Note: the PDK is modified. The flow below ran on ASAP7 with modified .lib files, in which the cells' delays, pin capacitances and power were randomly rescaled. The results are therefore not those of the original ASAP7. The other PDK files (.lef, .gds, wire RC) are unchanged.

File: src/rtl/grid_walk_pkg.sv
// Shared encodings for the grid walker: rotation direction, axis select and edge mode.
package grid_walk_pkg;

  localparam logic DIR_INC = 1'b1;
  localparam logic DIR_DEC = 1'b0;

  localparam logic AXIS_X = 1'b0;
  localparam logic AXIS_Y = 1'b1;

  localparam int MODE_SAT  = 0;
  localparam int MODE_WRAP = 1;

endpackage

File: src/rtl/rotor_decode.sv
// Quadrature rotary encoder decoder: 2-flop synchronisers, q1/q2 filter FSM and a registered
// one-cycle detent event with its direction.
module rotor_decode
  import grid_walk_pkg::*;
(
  input  logic clk,
  input  logic reset,
  input  logic ROT_A,
  input  logic ROT_B,
  output logic rot_evt,
  output logic rot_dir
);

  logic [1:0] a_sync;
  logic [1:0] b_sync;
  logic       a_s;
  logic       b_s;
  logic       q1;
  logic       q2;
  logic       q1_d;
  logic       q2_d;
  logic       q1_next;
  logic       q2_next;

  assign a_s = a_sync[1];
  assign b_s = b_sync[1];

  always_ff @(posedge clk or posedge reset) begin
    if (reset) begin
      a_sync  <= '0;
      b_sync  <= '0;
      q1      <= 1'b0;
      q2      <= 1'b0;
      q1_d    <= 1'b0;
      q2_d    <= 1'b0;
      rot_evt <= 1'b0;
      rot_dir <= DIR_DEC;
    end else begin
      a_sync  <= {a_sync[0], ROT_A};
      b_sync  <= {b_sync[0], ROT_B};
      q1      <= q1_next;
      q2      <= q2_next;
      q1_d    <= q1;
      q2_d    <= q2;
      rot_evt <= q1 & ~q1_d;
      rot_dir <= q2_d ? DIR_INC : DIR_DEC;
    end
  end

  // q1 only re-arms after both phases return low, so bounce on one phase cannot re-fire.
  always_comb begin
    q1_next = q1;
    q2_next = q2;
    if (a_s && b_s)        q1_next = 1'b1;
    else if (!a_s && !b_s) q1_next = 1'b0;
    if (a_s && !b_s)       q2_next = 1'b1;
    else if (!a_s && b_s)  q2_next = 1'b0;
  end

endmodule

File: src/rtl/grid_walk_param.sv
// Cursor on an (X_MAX+1) x (Y_MAX+1) grid driven by a rotary encoder, with load,
// hold, variable step, axis select and saturate/wrap edge behaviour.
module grid_walk_param #(
  parameter int XW    = 4,
  parameter int YW    = 4,
  parameter int X_MAX = 15,
  parameter int Y_MAX = 15,
  parameter int SW    = 2,
  parameter int WRAP  = 0
) (
  input  logic               clk,
  input  logic               reset,
  input  logic               ROT_A,
  input  logic               ROT_B,
  input  logic               axis_sel,
  input  logic [SW-1:0]      step,
  input  logic               hold,
  input  logic               load,
  input  logic [XW-1:0]      load_x,
  input  logic [YW-1:0]      load_y,
  output logic [XW-1:0]      x_pos,
  output logic [YW-1:0]      y_pos,
  output logic [XW+YW-1:0]   led,
  output logic               at_edge,
  output logic               move
);
  import grid_walk_pkg::*;

  localparam logic [XW:0]   XM   = (XW+1)'(X_MAX);
  localparam logic [XW:0]   XM1  = (XW+1)'(X_MAX + 1);
  localparam logic [XW-1:0] XMN  = XW'(X_MAX);
  localparam logic [YW:0]   YM   = (YW+1)'(Y_MAX);
  localparam logic [YW:0]   YM1  = (YW+1)'(Y_MAX + 1);
  localparam logic [YW-1:0] YMN  = YW'(Y_MAX);

  logic          rot_evt;
  logic          rot_dir;
  logic          advance;
  logic [XW:0]   xc, sx, x_sum, x_diff, x_rdn, x_up, x_dn, x_res;
  logic [YW:0]   yc, sy, y_sum, y_diff, y_rdn, y_up, y_dn, y_res;
  logic [XW-1:0] x_next, x_load;
  logic [YW-1:0] y_next, y_load;

  rotor_decode u_decode (
    .clk     (clk),
    .reset   (reset),
    .ROT_A   (ROT_A),
    .ROT_B   (ROT_B),
    .rot_evt (rot_evt),
    .rot_dir (rot_dir)
  );

  assign advance = rot_evt && !hold && (step != '0);

  // All arithmetic is one bit wider than the axis so c+s and c+(M+1)-s never overflow.
  always_comb begin
    xc     = {1'b0, x_pos};
    sx     = (XW+1)'(step);
    x_sum  = xc + sx;
    x_diff = xc - sx;
    x_rdn  = xc + XM1 - sx;
    yc     = {1'b0, y_pos};
    sy     = (YW+1)'(step);
    y_sum  = yc + sy;
    y_diff = yc - sy;
    y_rdn  = yc + YM1 - sy;
    x_up   = (x_sum > XM) ? XM : x_sum;
    x_dn   = (sx > xc) ? '0 : x_diff;
    y_up   = (y_sum > YM) ? YM : y_sum;
    y_dn   = (sy > yc) ? '0 : y_diff;
    case (WRAP)
      MODE_SAT: ;
      MODE_WRAP: begin
        x_up = (x_sum > XM) ? x_sum - XM1 : x_sum;
        x_dn = (x_rdn > XM) ? x_rdn - XM1 : x_rdn;
        y_up = (y_sum > YM) ? y_sum - YM1 : y_sum;
        y_dn = (y_rdn > YM) ? y_rdn - YM1 : y_rdn;
      end
      default: ;
    endcase
    x_res = (rot_dir == DIR_INC) ? x_up : x_dn;
    y_res = (rot_dir == DIR_INC) ? y_up : y_dn;
    // Oversized steps are a usage error; keep the cursor on the grid regardless.
    if (x_res > XM) x_res = XM;
    if (y_res > YM) y_res = YM;
    x_next = x_res[XW-1:0];
    y_next = y_res[YW-1:0];
    x_load = ({1'b0, load_x} > XM) ? XMN : load_x;
    y_load = ({1'b0, load_y} > YM) ? YMN : load_y;
  end

  always_ff @(posedge clk or posedge reset) begin
    if (reset) begin
      x_pos <= '0;
      y_pos <= '0;
      move  <= 1'b0;
    end else begin
      move <= 1'b0;
      if (load) begin
        x_pos <= x_load;
        y_pos <= y_load;
      end else if (advance) begin
        if (axis_sel == AXIS_X) begin
          x_pos <= x_next;
          move  <= (x_next != x_pos);
        end else begin
          y_pos <= y_next;
          move  <= (y_next != y_pos);
        end
      end
    end
  end

  assign led     = {x_pos, y_pos};
  assign at_edge = (axis_sel == AXIS_Y) ? ((y_pos == '0) || (y_pos == YMN))
                                        : ((x_pos == '0) || (x_pos == XMN));

endmodule
File: config.mk
export PLATFORM = asap7
export DESIGN_NAME = grid_walk_param
export DESIGN_NICKNAME = d
export VERILOG_FILES = /design/src/rtl/grid_walk_pkg.sv /design/src/rtl/rotor_decode.sv /design/src/rtl/grid_walk_param.sv
export SDC_FILE = /design/constraint.sdc
export NUM_CORES = 1
export LEC_CHECK = 0
export BUFFER_PORTS_ARGS = -buffer_cell BUFx2_ASAP7_75t_R
export CORE_MARGIN = 1.5
export CORE_UTILIZATION = 41
export CORNER = WC
export DETAILED_ROUTE_END_ITERATION = 10
export GPL_TIMING_DRIVEN = 0
export SLEW_MARGIN = 20
export SYNTH_ARGS = -nofsm -noshare
export SYNTH_HDL_FRONTEND = slang
export SYNTH_HIERARCHICAL = 1
export SYNTH_MINIMUM_KEEP_SIZE = 0
export SYNTH_SLANG_ARGS = --single-unit
export WC_NLDM_LIB_FILES = /design/modified/asap7sc7p5t_AO_RVT_SS_nldm_211120.lib /design/modified/asap7sc7p5t_INVBUF_RVT_SS_nldm_220122.lib /design/modified/asap7sc7p5t_OA_RVT_SS_nldm_211120.lib /design/modified/asap7sc7p5t_SIMPLE_RVT_SS_nldm_211120.lib /design/modified/asap7sc7p5t_SEQ_RVT_SS_nldm_220123.lib
File: constraint.sdc
# times in ps, capacitances in fF
create_clock -name clk -period 852 [get_ports clk]
set_clock_uncertainty 10 [all_clocks]
set_input_delay 127.8 -clock clk [delete_from_list [all_inputs] [get_ports clk]]
set_output_delay 127.8 -clock clk [all_outputs]
set_load 2 [all_outputs]
File: asap7_excerpts/config.mk
# Excerpt of asap7/config.mk
# A value set with ?= is a default, which the design's own settings replace.
export DONT_USE_CELLS          = *x1p*_ASAP7* *xp*_ASAP7*
export DONT_USE_CELLS          += SDF* ICG*
export IO_PLACER_H             ?= M4
export IO_PLACER_V             ?= M5
export PLACE_DENSITY ?= 0.60
export MIN_ROUTING_LAYER       ?= M2
export MIN_CLK_ROUTING_LAYER   ?= M4
export MAX_ROUTING_LAYER       ?= M7
File: asap7_excerpts/tech.lef
# Excerpt of asap7/lef/asap7_tech_1x_201209.lef
LAYER M1
  TYPE ROUTING ;
  DIRECTION VERTICAL ;
  PITCH 0.036 ;
  WIDTH 0.018 ;
END M1
LAYER M2
  TYPE ROUTING ;
  DIRECTION HORIZONTAL ;
  WIDTH 0.018 ;
  PITCH 0.045 0.036 ;
END M2
LAYER M3
  TYPE ROUTING ;
  DIRECTION VERTICAL ;
  PITCH 0.036 ;
  WIDTH 0.018 ;
END M3
LAYER M4
  TYPE ROUTING ;
  DIRECTION HORIZONTAL ;
  PITCH 0.048 ;
  WIDTH 0.024 ;
END M4
LAYER M5
  TYPE ROUTING ;
  DIRECTION VERTICAL ;
  PITCH 0.048 ;
  WIDTH 0.024 ;
END M5
LAYER M6
  TYPE ROUTING ;
  DIRECTION HORIZONTAL ;
  PITCH 0.064 ;
  WIDTH 0.032 ;
END M6
LAYER M7
  TYPE ROUTING ;
  DIRECTION VERTICAL ;
  PITCH 0.064 ;
  WIDTH 0.032 ;
  TYPE ROUTING ;
  DIRECTION VERTICAL ;
END M7
# Excerpt of asap7/lef/asap7sc7p5t_28_R_1x_220121a.lef
SITE asap7sc7p5t
  CLASS CORE ;
  SIZE 0.054 BY 0.270 ;
END asap7sc7p5t
File: asap7_excerpts/setRC.tcl
# Excerpt of asap7/setRC.tcl
# kohm/um and fF/um, for estimates until the routed wires are extracted.
set_layer_rc -layer M2 -resistance 4.62311E-02 -capacitance 1.84542E-01
set_layer_rc -layer M3 -resistance 3.63251E-02 -capacitance 1.53955E-01
set_layer_rc -layer M4 -resistance 2.03083E-02 -capacitance 1.89434E-01
set_layer_rc -layer M5 -resistance 1.93005E-02 -capacitance 1.71593E-01
set_layer_rc -layer M6 -resistance 1.18619E-02 -capacitance 1.76146E-01
set_layer_rc -layer M7 -resistance 1.25311E-02 -capacitance 1.47030E-01
set_wire_rc -signal -resistance 3.23151E-02 -capacitance 1.73323E-01
set_wire_rc -clock -resistance 5.13971E-02 -capacitance 1.44549E-01
File: asap7_excerpts/modified/cells.lib
/* Modified .lib (not the original ASAP7 values) */
/* An excerpt, not the whole library; the values are the modified ones that the flow read. It holds,
   for a selection of cell families, the type with the most instances after synthesis of the first
   run. It also covers part of the worst setup path after synthesis of the first run. Delay tables
   are given for some arcs of that path, cut to the rows and columns near its slews and loads. Where
   several tables fit an arc's edges, the slowest sets its delay; tables that set no delay on this
   path are left out. The other tables are samples, cut to their first index points. Units and
   nominal conditions, the same in each file, are given once. Other cells, attributes and tables are
   omitted. */
/* /design/modified/asap7sc7p5t_AO_RVT_SS_nldm_211120.lib (modified) */
library (asap7sc7p5t_AO_RVT_SS_nldm_211120) {
  delay_model : table_lookup;
  capacitive_load_unit (1,ff);
  leakage_power_unit : "1pW";
  time_unit : "1ps";
  voltage_unit : "1V";
  nom_voltage : 0.63;
  lu_table_template (delay_template_7x7_x1) {
    variable_1 : input_net_transition;
    variable_2 : total_output_net_capacitance;
  }
  cell (AO211x2_ASAP7_75t_R) {
    area : 0.23328;
    pin (Y) {
      direction : output;
      function : "(A1 * A2) + (B) + (C)";
      timing () {
        related_pin : "C";
        timing_sense : positive_unate;
        timing_type : combinational;
        when : "(A1 * !A2 * !B)";
        cell_fall (delay_template_7x7_x1) {
          index_1 ("40, 80, 160");
          index_2 ("1.44, 2.88");
          values ( \
            "37.1243, 41.5959", \
            "43.7509, 48.4136", \
            "51.9962, 56.8434" \
          );
        }
      }
    }
    pin (A1) {
      direction : input;
      capacitance : 1.10504;
    }
    pin (A2) {
      direction : input;
      capacitance : 1.04011;
    }
    pin (B) {
      direction : input;
      capacitance : 1.00608;
    }
    pin (C) {
      direction : input;
      capacitance : 1.05812;
    }
  }
  cell (AO21x1_ASAP7_75t_R) {
    area : 0.08748;
    leakage_power () {
      value : 1021.16;
    }
    pin (Y) {
      direction : output;
      function : "(A1 * A2) + (B)";
    }
    pin (A1) {
      direction : input;
      capacitance : 0.674003;
    }
    pin (A2) {
      direction : input;
      capacitance : 0.69201;
    }
    pin (B) {
      direction : input;
      capacitance : 0.693175;
    }
  }
  cell (AO32x1_ASAP7_75t_R) {
    area : 0.11664;
    pin (Y) {
      direction : output;
      function : "(A1 * A2 * A3) + (B1 * B2)";
      timing () {
        related_pin : "B2";
        timing_sense : positive_unate;
        timing_type : combinational;
        when : "(A1 * A2 * !A3 * B1)";
        cell_fall (delay_template_7x7_x1) {
          index_1 ("10, 20");
          index_2 ("0.72, 1.44");
          values ( \
            "37.7809, 42.1999", \
            "40.0296, 44.5409" \
          );
        }
      }
    }
    pin (A1) {
      direction : input;
      capacitance : 0.611741;
    }
    pin (A2) {
      direction : input;
      capacitance : 0.501539;
    }
    pin (A3) {
      direction : input;
      capacitance : 0.564812;
    }
    pin (B1) {
      direction : input;
      capacitance : 0.544164;
    }
    pin (B2) {
      direction : input;
      capacitance : 0.488753;
    }
  }
}
/* /design/modified/asap7sc7p5t_INVBUF_RVT_SS_nldm_220122.lib (modified) */
library (asap7sc7p5t_INVBUF_RVT_SS_nldm_211120) {
  lu_table_template (delay_template_7x7_x1) {
    variable_1 : input_net_transition;
    variable_2 : total_output_net_capacitance;
  }
  power_lut_template (power_template_7x7_x1) {
    variable_1 : input_transition_time;
    variable_2 : total_output_net_capacitance;
  }
  cell (BUFx2_ASAP7_75t_R) {
    area : 0.0729;
    leakage_power () {
      value : 1263.55;
    }
    pin (Y) {
      direction : output;
      function : "A";
      timing () {
        related_pin : "A";
        timing_sense : positive_unate;
        timing_type : combinational;
        cell_rise (delay_template_7x7_x1) {
          index_1 ("5, 10, 20");
          index_2 ("1.44, 2.88");
          values ( \
            "20.9901, 25.5461", \
            "22.6216, 27.198", \
            "25.7114, 30.2465" \
          );
        }
      }
    }
    pin (A) {
      direction : input;
      capacitance : 0.5065;
    }
  }
  cell (INVx1_ASAP7_75t_R) {
    area : 0.04374;
    leakage_power () {
      value : 459.653;
    }
    pin (Y) {
      direction : output;
      function : "!A";
      timing () {
        related_pin : "A";
        timing_sense : negative_unate;
        timing_type : combinational;
        cell_rise (delay_template_7x7_x1) {
          index_1 ("5, 10, 20");
          index_2 ("5.76, 11.52");
          values ( \
            "22.8498, 42.7231", \
            "23.8143, 43.6796", \
            "25.7598, 45.6223" \
          );
        }
      }
      internal_power () {
        related_pin : "A";
        rise_power (power_template_7x7_x1) {
          index_1 ("5, 10, 20");
          index_2 ("0.72, 1.44, 2.88");
          values ( \
            "0.104507, 0.106121, 0.107268", \
            "0.10152, 0.10382, 0.105171", \
            "0.0980968, 0.0996867, 0.101381" \
          );
        }
      }
    }
    pin (A) {
      direction : input;
      capacitance : 0.729245;
    }
  }
}
/* /design/modified/asap7sc7p5t_OA_RVT_SS_nldm_211120.lib (modified) */
library (asap7sc7p5t_OA_RVT_SS_nldm_211120) {
  lu_table_template (delay_template_7x7_x1) {
    variable_1 : input_net_transition;
    variable_2 : total_output_net_capacitance;
  }
  cell (OA211x2_ASAP7_75t_R) {
    area : 0.11664;
    pin (Y) {
      direction : output;
      function : "(A1 * B * C) + (A2 * B * C)";
      timing () {
        related_pin : "B";
        timing_sense : positive_unate;
        timing_type : combinational;
        when : "(A1 * A2 * C)";
        cell_fall (delay_template_7x7_x1) {
          index_1 ("10, 20");
          index_2 ("1.44, 2.88, 5.76");
          values ( \
            "44.5825, 49.6872, 57.7086", \
            "47.2086, 52.3112, 60.3202" \
          );
        }
      }
    }
    pin (A1) {
      direction : input;
      capacitance : 0.561122;
    }
    pin (A2) {
      direction : input;
      capacitance : 0.59694;
    }
    pin (B) {
      direction : input;
      capacitance : 0.452528;
    }
    pin (C) {
      direction : input;
      capacitance : 0.465193;
    }
  }
  cell (OA21x2_ASAP7_75t_R) {
    area : 0.10206;
    leakage_power () {
      value : 2570.55;
    }
    pin (Y) {
      direction : output;
      function : "(A1 * B) + (A2 * B)";
    }
    pin (A1) {
      direction : input;
      capacitance : 0.636126;
    }
    pin (A2) {
      direction : input;
      capacitance : 0.673226;
    }
    pin (B) {
      direction : input;
      capacitance : 0.659194;
    }
  }
}
/* /design/modified/asap7sc7p5t_SIMPLE_RVT_SS_nldm_211120.lib (modified) */
library (asap7sc7p5t_SIMPLE_RVT_SS_nldm_211120) {
  lu_table_template (delay_template_7x7_x1) {
    variable_1 : input_net_transition;
    variable_2 : total_output_net_capacitance;
  }
  power_lut_template (power_template_7x7_x1) {
    variable_1 : input_transition_time;
    variable_2 : total_output_net_capacitance;
  }
  cell (AND3x1_ASAP7_75t_R) {
    area : 0.08748;
    leakage_power () {
      value : 1296.71;
    }
    pin (Y) {
      direction : output;
      function : "(A * B * C)";
      timing () {
        related_pin : "A";
        timing_sense : positive_unate;
        timing_type : combinational;
        cell_rise (delay_template_7x7_x1) {
          index_1 ("5, 10, 20");
          index_2 ("0.72, 1.44");
          values ( \
            "20.3887, 24.0977", \
            "21.1583, 24.8454", \
            "22.9224, 26.6204" \
          );
        }
      }
      internal_power () {
        related_pin : "C";
        rise_power (power_template_7x7_x1) {
          index_1 ("5, 10, 20");
          index_2 ("0.72, 1.44, 2.88");
          values ( \
            "0.110656, 0.114768, 0.118996", \
            "0.108015, 0.112036, 0.11626", \
            "0.104337, 0.108103, 0.112236" \
          );
        }
      }
    }
    pin (A) {
      direction : input;
      capacitance : 0.630968;
    }
    pin (B) {
      direction : input;
      capacitance : 0.587803;
    }
    pin (C) {
      direction : input;
      capacitance : 0.586894;
    }
  }
  cell (FAx1_ASAP7_75t_R) {
    area : 0.20412;
    leakage_power () {
      value : 2787.85;
    }
    pin (CON) {
      direction : output;
      function : "(!A * !B) + (!A * !CI) + (!B * !CI)";
    }
    pin (SN) {
      direction : output;
      function : "(A * B * !CI) + (A * !B * CI) + (!A * B * CI) + (!A * !B * !CI)";
      timing () {
        related_pin : "A";
        timing_sense : non_unate;
        timing_type : combinational;
        cell_fall (delay_template_7x7_x1) {
          index_1 ("40, 80, 160");
          index_2 ("1.44, 2.88");
          values ( \
            "47.4061, 70.6034", \
            "52.5314, 75.9236", \
            "61.1541, 85.7678" \
          );
        }
      }
    }
    pin (A) {
      direction : input;
      capacitance : 2.06815;
    }
    pin (B) {
      direction : input;
      capacitance : 2.26292;
    }
    pin (CI) {
      direction : input;
      capacitance : 1.7172;
    }
  }
  cell (NAND2x1_ASAP7_75t_R) {
    area : 0.08748;
    leakage_power () {
      value : 713.93;
    }
    pin (Y) {
      direction : output;
      function : "(!A) + (!B)";
      timing () {
        related_pin : "A";
        timing_sense : negative_unate;
        timing_type : combinational;
        cell_rise (delay_template_7x7_x1) {
          index_1 ("5, 10, 20");
          index_2 ("0.72, 1.44, 2.88");
          values ( \
            "9.51061, 12.5263, 18.4306", \
            "10.5553, 13.5968, 19.5257", \
            "12.803, 15.8261, 21.7551" \
          );
        }
      }
    }
    pin (A) {
      direction : input;
      capacitance : 1.10988;
    }
    pin (B) {
      direction : input;
      capacitance : 1.10933;
    }
  }
  cell (NOR2x1_ASAP7_75t_R) {
    area : 0.08748;
    leakage_power () {
      value : 797.993;
    }
    pin (Y) {
      direction : output;
      function : "(!A * !B)";
      timing () {
        related_pin : "A";
        timing_sense : negative_unate;
        timing_type : combinational;
        cell_rise (delay_template_7x7_x1) {
          index_1 ("5, 10, 20");
          index_2 ("0.72, 1.44");
          values ( \
            "10.3191, 13.7602", \
            "11.5268, 14.9934", \
            "13.6176, 17.1101" \
          );
        }
      }
    }
    pin (A) {
      direction : input;
      capacitance : 0.883793;
    }
    pin (B) {
      direction : input;
      capacitance : 0.898315;
    }
  }
  cell (OR3x1_ASAP7_75t_R) {
    area : 0.08748;
    leakage_power () {
      value : 889.288;
    }
    pin (Y) {
      direction : output;
      function : "(A) + (B) + (C)";
    }
    pin (A) {
      direction : input;
      capacitance : 0.637048;
    }
    pin (B) {
      direction : input;
      capacitance : 0.592647;
    }
    pin (C) {
      direction : input;
      capacitance : 0.593252;
    }
  }
  cell (OR4x1_ASAP7_75t_R) {
    area : 0.10206;
    pin (Y) {
      direction : output;
      function : "(A) + (B) + (C) + (D)";
      timing () {
        related_pin : "B";
        timing_sense : positive_unate;
        timing_type : combinational;
        cell_fall (delay_template_7x7_x1) {
          index_1 ("10, 20, 40");
          index_2 ("0.72, 1.44");
          values ( \
            "36.4882, 40.7217", \
            "37.6849, 41.9221", \
            "40.365, 44.5941" \
          );
        }
      }
    }
    pin (A) {
      direction : input;
      capacitance : 0.642626;
    }
    pin (B) {
      direction : input;
      capacitance : 0.591461;
    }
    pin (C) {
      direction : input;
      capacitance : 0.586789;
    }
    pin (D) {
      direction : input;
      capacitance : 0.608937;
    }
  }
  cell (TIEHIx1_ASAP7_75t_R) {
    area : 0.04374;
    leakage_power () {
      value : 0.699682;
    }
    pin (H) {
      direction : output;
      function : "1";
    }
  }
  cell (XNOR2x1_ASAP7_75t_R) {
    area : 0.17496;
    leakage_power () {
      value : 2758.61;
    }
    pin (Y) {
      direction : output;
      function : "(A * B) + (!A * !B)";
      timing () {
        related_pin : "A";
        timing_sense : positive_unate;
        timing_type : combinational;
        when : "B";
        cell_rise (delay_template_7x7_x1) {
          index_1 ("5, 10");
          index_2 ("0.72, 1.44, 2.88");
          values ( \
            "15.0806, 16.8977, 19.8761", \
            "15.8472, 17.6221, 20.7095" \
          );
        }
      }
    }
    pin (A) {
      direction : input;
      capacitance : 1.19807;
    }
    pin (B) {
      direction : input;
      capacitance : 1.20565;
    }
  }
}
/* /design/modified/asap7sc7p5t_SEQ_RVT_SS_nldm_220123.lib (modified) */
library (asap7sc7p5t_SEQ_RVT_SS_nldm_220123) {
  lu_table_template (delay_template_7x7) {
    variable_1 : input_net_transition;
    variable_2 : total_output_net_capacitance;
  }
  power_lut_template (passive_power_template_7x1) {
    variable_1 : input_transition_time;
  }
  cell (DFFASRHQNx1_ASAP7_75t_R) {
    area : 0.37908;
    leakage_power () {
      value : 2482.72;
    }
    pin (QN) {
      direction : output;
      function : "IQN";
      timing () {
        related_pin : "CLK";
        timing_sense : non_unate;
        timing_type : rising_edge;
        cell_rise (delay_template_7x7) {
          index_1 ("5, 10");
          index_2 ("0.72, 1.44");
          values ( \
            "55.0501, 60.9856", \
            "56.3948, 62.341" \
          );
        }
      }
    }
    pin (CLK) {
      direction : input;
      capacitance : 0.377564;
      internal_power () {
        when : "(!D * !RESETN * !SETN * !QN)";
        rise_power (passive_power_template_7x1) {
          index_1 ("5, 10");
          values ( \
            "0.231372, 0.229659" \
          );
        }
      }
    }
    pin (D) {
      direction : input;
      capacitance : 0.459196;
    }
    pin (RESETN) {
      direction : input;
      capacitance : 0.612502;
    }
    pin (SETN) {
      direction : input;
      capacitance : 0.892977;
    }
    ff (IQN,IQNN) {
      clear : "!SETN";
      clocked_on : "CLK";
      next_state : "!D";
      preset : "!RESETN";
    }
  }
}
# results with the modified .lib
Word-level counts from Yosys, hierarchy flattened --
Cells that the tools add are included.
Storage, ports and cells: bits in registers 19, bits of input ports 17, output and inout bits 18, logic and storage cells 71
Operators by class: add/sub/neg operators 4, magnitude comparators 6, eq/ne operators 5, multiplexer cells 23, bitwise logic cells 2, reductions and logical operators 20
Operators with widths (count):
- $mux W4 | 8
- $mux W5 | 6
- $gt A5 B4 Y1 const B | 4
- $add A4 B2 Y5 | 2
- $reduce_bool A2 Y1 | 5
- $sub A4 B2 Y5 | 2
- $mux W1 | 9
- $eq A4 B4 Y1 const B | 2
- $gt A2 B4 Y1 | 2
- $logic_not A4 Y1 | 2
- $ne A4 B4 Y1 | 2
- $logic_and A1 B1 Y1 | 6
- $reduce_and A2 Y1 | 2
- $logic_not A1 Y1 | 3
- $logic_or A1 B1 Y1 | 2
- $ne A2 B1 Y1 const B | 1
- $and A1 B1 Y1 | 1
- $not A1 Y1 | 1

Depth between registers and ports, before layout --
Gate-level depths: netlist of the first run.
depth in word-level cells 10, depth in mapped cells 9, gate-level depth less buffers 8

Hierarchy --
Netlist of the first run, hierarchy kept.
Modules (own cells, without submodules):
- grid_walk_param | instances 1, cells each 144, area an instance 17.073 µm², seq. area each 3.412 µm²
- rotor_decode | instances 1, cells each 24, area an instance 4.738 µm², seq. area each 3.791 µm²

Worst setup path before layout of the first run --
Ideal clock, no wire load.
path kind input-to-reg, from input port step[1], to register move, setup time 8.8 ps, arrival 377.7 ps, required time 833.2 ps, slack 455.5 ps, cell stages on the path 6, buffers on the path 0, path through INVx1 -> FAx1 -> AO211x2 -> OA211x2 -> OR4x1 -> AO32x1
Between the ends: longest elaborated chain between the ends 10, elaborated cells between the ends (all ways) 25
Ends and longest elaborated chain:
- start: declaration | line grid_walk_param.sv:16 | input logic [SW-1:0] step,
- $add A4 B2 Y5 (on tied branches) | line grid_walk_param.sv:59, grid_walk_param.sv:64
- $gt A5 B4 Y1 (on tied branches) | line grid_walk_param.sv:67, grid_walk_param.sv:69
- $mux W5 (on tied branches) | line grid_walk_param.sv:67, grid_walk_param.sv:69
- $mux W5 (on tied branches) | line grid_walk_param.sv:81, grid_walk_param.sv:82
- $gt A5 B4 Y1 (on tied branches) | line grid_walk_param.sv:84, grid_walk_param.sv:85
- $mux W4 (on tied branches) | line grid_walk_param.sv:84, grid_walk_param.sv:85
- $ne A4 B4 Y1 (on tied branches) | line grid_walk_param.sv:105, grid_walk_param.sv:108
- $mux W1 | line grid_walk_param.sv:103 | if (axis_sel == AXIS_X) begin
- $mux W1 (*) | line grid_walk_param.sv:102 | end else if (advance) begin
- $mux W1 (*) | line grid_walk_param.sv:99 | if (load) begin
- end signal: assignment | line grid_walk_param.sv:105 | move <= (x_next != x_pos);
- end signal: assignment | line grid_walk_param.sv:108 | move <= (y_next != y_pos);
- end: declaration | line grid_walk_param.sv:25 | output logic move
Every way passes the cells marked *; elsewhere a longest branch is shown, timed or not. A chain may end at the register's enable or synchronous reset.

Worst setup path in the final report of the first run --
from register y_pos[3], to output port at_edge
Between the ends: longest elaborated chain between the ends 3, elaborated cells between the ends (all ways) 4
Ends and longest elaborated chain:
- start: declaration | line grid_walk_param.sv:22 | output logic [YW-1:0] y_pos,
- start signal: assignment | line grid_walk_param.sv:101 | y_pos <= y_load;
- start signal: assignment | line grid_walk_param.sv:107 | y_pos <= y_next;
- $eq A4 B4 Y1 or $logic_not A4 Y1 (tied branches) | line grid_walk_param.sv:115 | assign at_edge = (axis_sel == AXIS_Y) ? ((y_pos == '0) || (y_pos == YMN))
- $logic_or A1 B1 Y1 (*) | line grid_walk_param.sv:115
- $mux W1 (*) | line grid_walk_param.sv:115
- end: declaration | line grid_walk_param.sv:24 | output logic at_edge,
Marked as above.

Cells and area after synthesis of the first run, for the excerpt's cell types --
Cells by type:
- INVx1 | count 26, area of all instances 1.137 µm²
- DFFASRHQNx1 | count 19, area of all instances 7.203 µm²
- AND3x1 | count 11, area of all instances 0.962 µm²
- NAND2x1 | count 11, area of all instances 0.962 µm²
- OA21x2 | count 9, area of all instances 0.919 µm²
- AO21x1 | count 9, area of all instances 0.787 µm²
- BUFx2 | count 9, area of all instances 0.656 µm²
- OR3x1 | count 7, area of all instances 0.612 µm²
- NOR2x1 | count 6, area of all instances 0.525 µm²
- FAx1 | count 4, area of all instances 0.816 µm²
- OR4x1 | count 4, area of all instances 0.408 µm²
- OA211x2 | count 3, area of all instances 0.350 µm²
- AO32x1 | count 2, area of all instances 0.233 µm²
- TIEHIx1 | count 2, area of all instances 0.087 µm²
- AO211x2 | count 1, area of all instances 0.233 µm²
- XNOR2x1 | count 1, area of all instances 0.175 µm²
- other types (21) | count 44, area of all instances 5.745 µm²
- all cells | count 168, area of all instances 21.812 µm²

Slew, load and delay along the worst setup path after synthesis of the first run --
Ideal clock, no wire load.
Start of the path: path kind input-to-reg, input arrival 127.8 ps
Arcs:
- INVx1 | arc A -> Y, transitions fall -> rise, slew at the input 0.0 ps, output load 8.27 fF, arc delay 30.6 ps
- FAx1 | arc A -> SN, transitions rise -> fall, slew at the input 65.0 ps, output load 2.45 fF, arc delay 67.0 ps
- AO211x2 | arc C -> Y, transitions fall -> fall, slew at the input 46.9 ps, output load 1.10 fF, arc delay 37.2 ps
- OA211x2 | arc B -> Y, transitions fall -> fall, slew at the input 13.3 ps, output load 0.59 fF, arc delay 42.4 ps
- OR4x1 | arc B -> Y, transitions fall -> fall, slew at the input 16.7 ps, output load 0.48 fF, arc delay 35.9 ps
- AO32x1 | arc B2 -> Y, transitions fall -> fall, slew at the input 13.3 ps, output load 0.45 fF, arc delay 36.9 ps
End of the path: arrival 377.7 ps, required time 833.2 ps, slack 455.5 ps

# results with the modified .lib
==> metrics.yaml, run 1 <==
global_route:
  grt_pass1_vias: 1523
  overflow: 0
  busiest_layer: "M2"
  grt_usage_pct: 5.16
  grt_pass1_wl_um: 724
  m2_usage_pct: 11.2
  grt_max_degree: 11
  use_m4_pct: 2.01
  use_m3_pct: 10.3
setup_path:
  rr_endpoint: "move"
  worst-setup-path-type: "flip-flop to output port"
  cp-start-kind: "flip-flop"
  endpoint_kind: "output port"
  r2r_cells: 8
  r2r-start: "x_pos[0]"
  ff2ff_setup_slack_ps: 482
  cp_max_fo: 7
  crit_required_ps: 714
  cp.arrival_ps: 287
floorplanning:
  die-height_um: 10.3
  start_util_pct: 42.9
  core_sq_um: 50.8
  die_area_sq_um: 106
  fp.dieW_um: 10.3
  row_count: 26
  pin_count: 35
placement:
  port_buffers: 33
  place_hpwl_um: 367
  finalWeightedCongestion: 0.524
  dp.cells: 270
clocking:
  postCtsSetupBuffers: 0
  cts_buffers: 3
  clkSinkCount: 19
  clock_latency_ps: 55
  cts.path.max_buffers: 2
  ctsHoldBuffers: 0
  ctsResizeCount: 0
  tritoncts: "done"
  h-tree-depth: 1
  clk_pin_slew_ps: 35
  clock-root-buffer: "BUFx2"
yosys:
  synth_sequential_area_ratio_pct: 33.0
  synth_top_area_cell: "DFFASRHQNx1"
  synth_top_area_share_pct: 33.0
  ys.flop_type: "DFFASRHQNx1"
  yosys_warnings: 33
  synthCells: 168
  avgSynthCellArea_sq_um: 0.130
  synthTopCellsByArea: "DFFASRHQNx1 (33%), INVx1 (5.2%), AND3x1 (4.4%)"
  ys_types: 37
  synth-seq-cells: 19
  mappedNetlistArea_sq_um: 21.8
  async_reset_ff_share_pct: 100
pwr:
  vdd_drop_max_mv: 0.489
  leakagePower_nw: 179
  p_per_area_mw_per_mm2: 2380
  power_uw: 63.8
finish:
  nets: 244
  nFillCells: 288
  finalNonFillerCells: 274
  final_cell_mix: "BUFx2 (46), INVx1 (26), DFFASRHQNx1 (19), TIEHIx1 (19)"
  area_growth_pct: 22.7
  drive_above_1_share_pct: 39.6
  diodes: 0
  final_common_cell: "BUFx2"
detailed_routing:
  ant_nets: 0
  via_count: 1563
  drtIter0Drc: 35
  drc_errors: 0
  wl_per_cell_um: 1.58
  firstDrtPassIters: 2
  wl_um: 432
  via_per_inst: 5.70
worst_hold_path:
  worstHoldPathCells: 1
  hp-class: "flip-flop to flip-flop"
  min_from: "u_decode/b_sync[0]"
  holdPathEnd: "u_decode/b_sync[1]"
status:
  status: "finished clean"
sta:
  period_needed_ps: 425
  worst_slew_pin_slew_ps: 90.6
  setup_tns_ps: 0
  setup_viol: 0
  hold_viol_final: 0
  drv_slew: 0
  slew_headroom_pct: 71.7
  whs_ps: 35.0
  rsz0062_at_grt: "false"
  max_freq_mhz: 2360
  finalCritPeriodShare_pct: 49.8
job:
  drv_cap: 0
## flip-flops by register name, summed over array words and instances (netlist names), 2 cells and up
| name | count |
|---|---|
| x_pos | 4 |
| y_pos | 4 |
| u_decode/a_sync | 2 |
| u_decode/b_sync | 2 |
## Yosys cell counts (5+ instances only)
cell type,number
OR3x1,7
NAND2x1,11
DFFASRHQNx1,19
OR2x2,6
INVx1,26
AOI21x1,5
BUFx2,9
NOR2x1,6
AO21x1,9
OA21x2,9
AND3x1,11
## worst max path at each step
| stage | start | endpoint | slack [ps] |
|---|---|---|---|
| finish | y_pos[3] | at_edge | 427 |
| global route | y_pos[3] | at_edge | 414 |
| CTS | y_pos[3] | at_edge | 426 |
| detailed placement | step[1] | move | 406 |
| global placement | step[1] | move | 407 |
| floorplan | step[1] | move | 456 |
## routing by layer
metal	vias up	routed length [um]
M7	-	0
M1	621	-
M3	76	218
M6	0	0
M5	0	14
M4	18	32
M2	848	167
## power by group
part	internal, mW	switching (mW)	total (mW)
sequential	0.0203	0.00158	0.0219
combinational	0.0175	0.0153	0.0330
clock	0.00368	0.00523	0.00891
total	0.0415	0.0221	0.0638
## metrics by stage
stage | util [%] | instance area (sq um) | worst slack, ps
after CTS | 52.7 | 26.8 | 426
after detailed placement | 52.1 | 26.5 | 406
after global placement | 52.1 | 26.5 | 407
after global routing | 52.7 | 26.8 | 414
final | 52.7 | 26.8 | 427
after floorplan | - | 22.6 | 456
## worst max-delay path: stages, from the launching register on
cell and delay, ps:
DFFASRHQNx1 65, BUFx3 35, OR2x2 29, OR3x1 31, INVx1 7, OR3x1 15, OA21x2 24, BUFx2 25
## cell families after synthesis
| kind of cell | after synthesis | share of synthesized area [%] |
|---|---|---|
| compound gates | 36 | 19.7 |
| xor+xnor | 1 | 0.802 |
| fa+ha+maj | 6 | 4.95 |
| buf+inv | 49 | 17.1 |
| flops | 19 | 33.0 |
| other cells | 2 | 0.401 |
| simple gates | 55 | 24.1 |
## area by class of cell
cell class	count	area, sq um	area share (%)
Tie cell	19	0.831	3.10
Timing Repair Buffer	33	2.41	8.99
Multi-Input combinational cell	98	10.8	40.3
Inverter	29	1.33	4.96
Tap cell	52	1.52	5.66
Buffer	20	2.41	8.99
Clock buffer	4	0.292	1.09
Sequential cell	19	7.20	26.9
(Power assumes the default switching activity.)
==> inputs of run 2 (changes only) <==
- ABC_AREA: unset -> 1
- PLACE_DENSITY: unset -> 0.66
- clock period: 852 -> 370 ps (I/O delays scaled with it)
# results with the modified .lib
==> metrics.yaml, run 2 <==
pwr:
  power_uw: 149  # +130%
  clockPowerShare_pct: 14.5  # +0.5 points
  vdd_drop_max_mv: 1.27  # +160%
  swShare_pct: 36.7  # +2.0 points
  comb_power_share_pct: 51.4  # -0.3 points
  p_per_area_mw_per_mm2: 5620  # +140%
  p_int_uw: 93.9  # +130%
  power_switching_uw: 54.6  # +150%
  leakagePower_nw: 170  # -4.7%
  seqPwrFrac_pct: 34.1  # -0.2 points
finish:
  area_growth_pct: 23.5
  reg.largest.list: "x_pos: 4 flops, y_pos: 4 flops"
  multi_input_area_sq_um: 11.6  # +7.4%
  nets: 242  # -0.82%
  drive_above_1_share_pct: 38.6  # -1.0 points
  fin_util_pct: 52.5  # -0.21 points
  final_cell_mix: "BUFx2 (46), NAND2x1 (29), INVx1 (21)"
  nFillCells: 295  # +2.4%
  final-seq-area_sq_um: 7.20  # unchanged
  diodes: 0  # unchanged
  final_common_cell: "BUFx2"
detailed_routing:
  firstDrtPassIters: 3  # +1
  wl_per_cell_um: 1.43  # -9.5%
  via_count: 1520  # -2.8%
  drc_errors: 0  # unchanged
  ant_nets: 0  # unchanged
  drtIter0Drc: 23  # -34%
  via_per_inst: 5.59  # -2.0%
  wl_um: 388  # -10%
setup_path:
  cp_max_fo: 6  # -1
  cp-start-kind: "flip-flop"
  worst-setup-path-type: "flip-flop to output port"
  endpoint_kind: "output port"
  crit_required_ps: 305  # -410 ps
  cp.arrival_ps: 278  # -9 ps
status:
  status: "finished clean"
floorplanning:
  start_util_pct: 42.5  # -0.43 points
  core_sq_um: 50.4  # -0.75%
  die-height_um: 10.2  # -0.61%
  die_area_sq_um: 105  # -1.2%
  fp.dieW_um: 10.2  # -0.61%
  row_count: 26  # unchanged
  pin_count: 35  # unchanged
sta:
  setup_viol: 0  # unchanged
  period_needed_ps: 343
  setup_tns_ps: 0  # unchanged
  worst_slew_pin_slew_ps: 80.9  # -9.71 ps
  max_freq_mhz: 2910
  hold_viol_final: 0  # unchanged
  finalCritPeriodShare_pct: 92.7
  drv_slew: 0  # unchanged
  slew_headroom_pct: 74.7  # +3.0 points
  rsz0062_at_grt: "false"
clocking:
  clock-root-buffer: "BUFx2"
  clkSinkCount: 19  # unchanged
  cts.path.max_buffers: 2  # unchanged
  tritoncts: "done"
  clock_latency_ps: 55  # about the same
  h-tree-depth: 1  # unchanged
  cts_buffers: 3  # unchanged
  clk_pin_slew_ps: 40  # +5 ps
yosys:
  synthTopCellsByArea: "DFFASRHQNx1 (34%), NAND2x1 (12%), NAND3x1 (4.5%)"
  synth.most_common_cell: "NAND2x1"
  async_reset_ff_share_pct: 100  # unchanged
  synth-seq-cells: 19  # unchanged
  yosys_warnings: 33  # unchanged
  synth_xor_area_share_pct: 5.37  # +4.6 points
  mappedNetlistArea_sq_um: 21.4  # -1.7%
  yosys.area_share.simple_pct: 37.3  # +13 points
  synth_fa_ha_area_share_pct: 5.03  # +0.087 points
  synth_compound_area_share_pct: 6.39  # -13 points
  synth_top_area_cell: "DFFASRHQNx1"
  synth_sequential_area_ratio_pct: 33.6  # +0.58 points
  synth_top_area_share_pct: 33.6  # +0.58 points
  ys.flop_type: "DFFASRHQNx1"
  avgSynthCellArea_sq_um: 0.130  # about the same
  synth_comb_area_leader: "simple AND/OR/NAND/NOR gates"
  ys_types: 32  # -14%
  synth_common_cells: "NAND2x1 (29), INVx1 (21), DFFASRHQNx1 (19)"
  synthCells: 165  # -1.8%
global_route:
  overflow: 0  # unchanged
  grt_pass1_vias: 1392  # -8.6%
  grt_pass1_wl_um: 623  # -14%
  grt_usage_pct: 4.74  # -0.41 points
  grt_max_degree: 11  # unchanged
worst_hold_path:
  hp-class: "primary input to asynchronous set/reset pin"
placement:
  finalWeightedCongestion: 0.514  # -1.9%
  place_hpwl_um: 331  # -9.9%
  port_buffers: 32  # -3.0%
job:
  drv_cap: 0  # unchanged
run 2: worst paths after layout:
check	from	end	slack, ps	cells after the start
setup / recovery	x_pos[1]	at_edge	27	5
hold / removal	reset	u_decode/rot_evt	3	2
setup reg to reg	y_pos[0]	move	55	9
hold reg to reg	u_decode/a_sync[0]	u_decode/a_sync[1]	35	1
max in group asynchronous	reset	u_decode/q2_d	326	2
min in group clk	load_x[1]	x_pos[1]	7	3
run 2: cell type report:
type / instances / area share [%]
tap: 52 / 5.73
clock buffer: 4 / 1.10
sequential: 19 / 27.2
multi-input combinational: 104 / 43.8
timing repair buffer: 34 / 9.37
tie: 19 / 3.14
inverter: 27 / 4.90
buffer: 13 / 4.74
run 2: cell families (layout without fill, tap and decap cells):
kind of cell / count (synthesis) / in the layout
flip-flops: 19 / 19
AO/OA/AOI/OAI: 12 / 12
XOR/XNOR: 7 / 7
adder cells (fa/ha/maj): 6 / 6
buffers and inverters: 40 / 78
other: 2 / 19
AND/OR/NAND/NOR: 79 / 79
run 2: metrics by stage:
stage                     std cells  cell area, sq um  worst slack (ps)  hold slack (ps)
after floorplan                 182              22.2              77.0             31.7
after global placement          266              26.0              60.9             36.1
after detailed placement        266              26.0              60.9             36.6
after CTS                       272              26.5              25.1             3.44
after global routing            272              26.5              17.8             2.33
final                           272              26.5              26.9             3.12
run 2: timing repair:
item | CTS | global route
hold buffers | 2 | 0
setup buffers | 0 | 0
hold endpoints to repair | 2 | 0
resized for setup | 0 | 0
run 2: worst max-delay path: stages, from the launching register on:
cell and delay (ps):
DFFASRHQNx1 92, INVx1 39, AND4x1 35, OR3x1 15, AND2x2 16, BUFx2 24
run 2: power groups by stage:
stage / sequential (mW) / clock, mW / combinational [mW]
2_1_floorplan: 0.0515 / 0 / 0.0642
3_3_place_gp: 0.0518 / 0 / 0.0764
3_5_place_dp: 0.0519 / 0 / 0.0764
4_1_cts: 0.0507 / 0.0220 / 0.0769
5_1_grt: 0.0510 / 0.0232 / 0.0799
6_report: 0.0507 / 0.0216 / 0.0764
run 2: layer usage:
metal	share of wire, %	wire [um]	global-route usage (%)
M3	46	179	9.17
M7	0	0	0
M2	38	146	10.2
M6	0	0	0
M4	7.7	30	1.35
M5	8.0	31	2.48
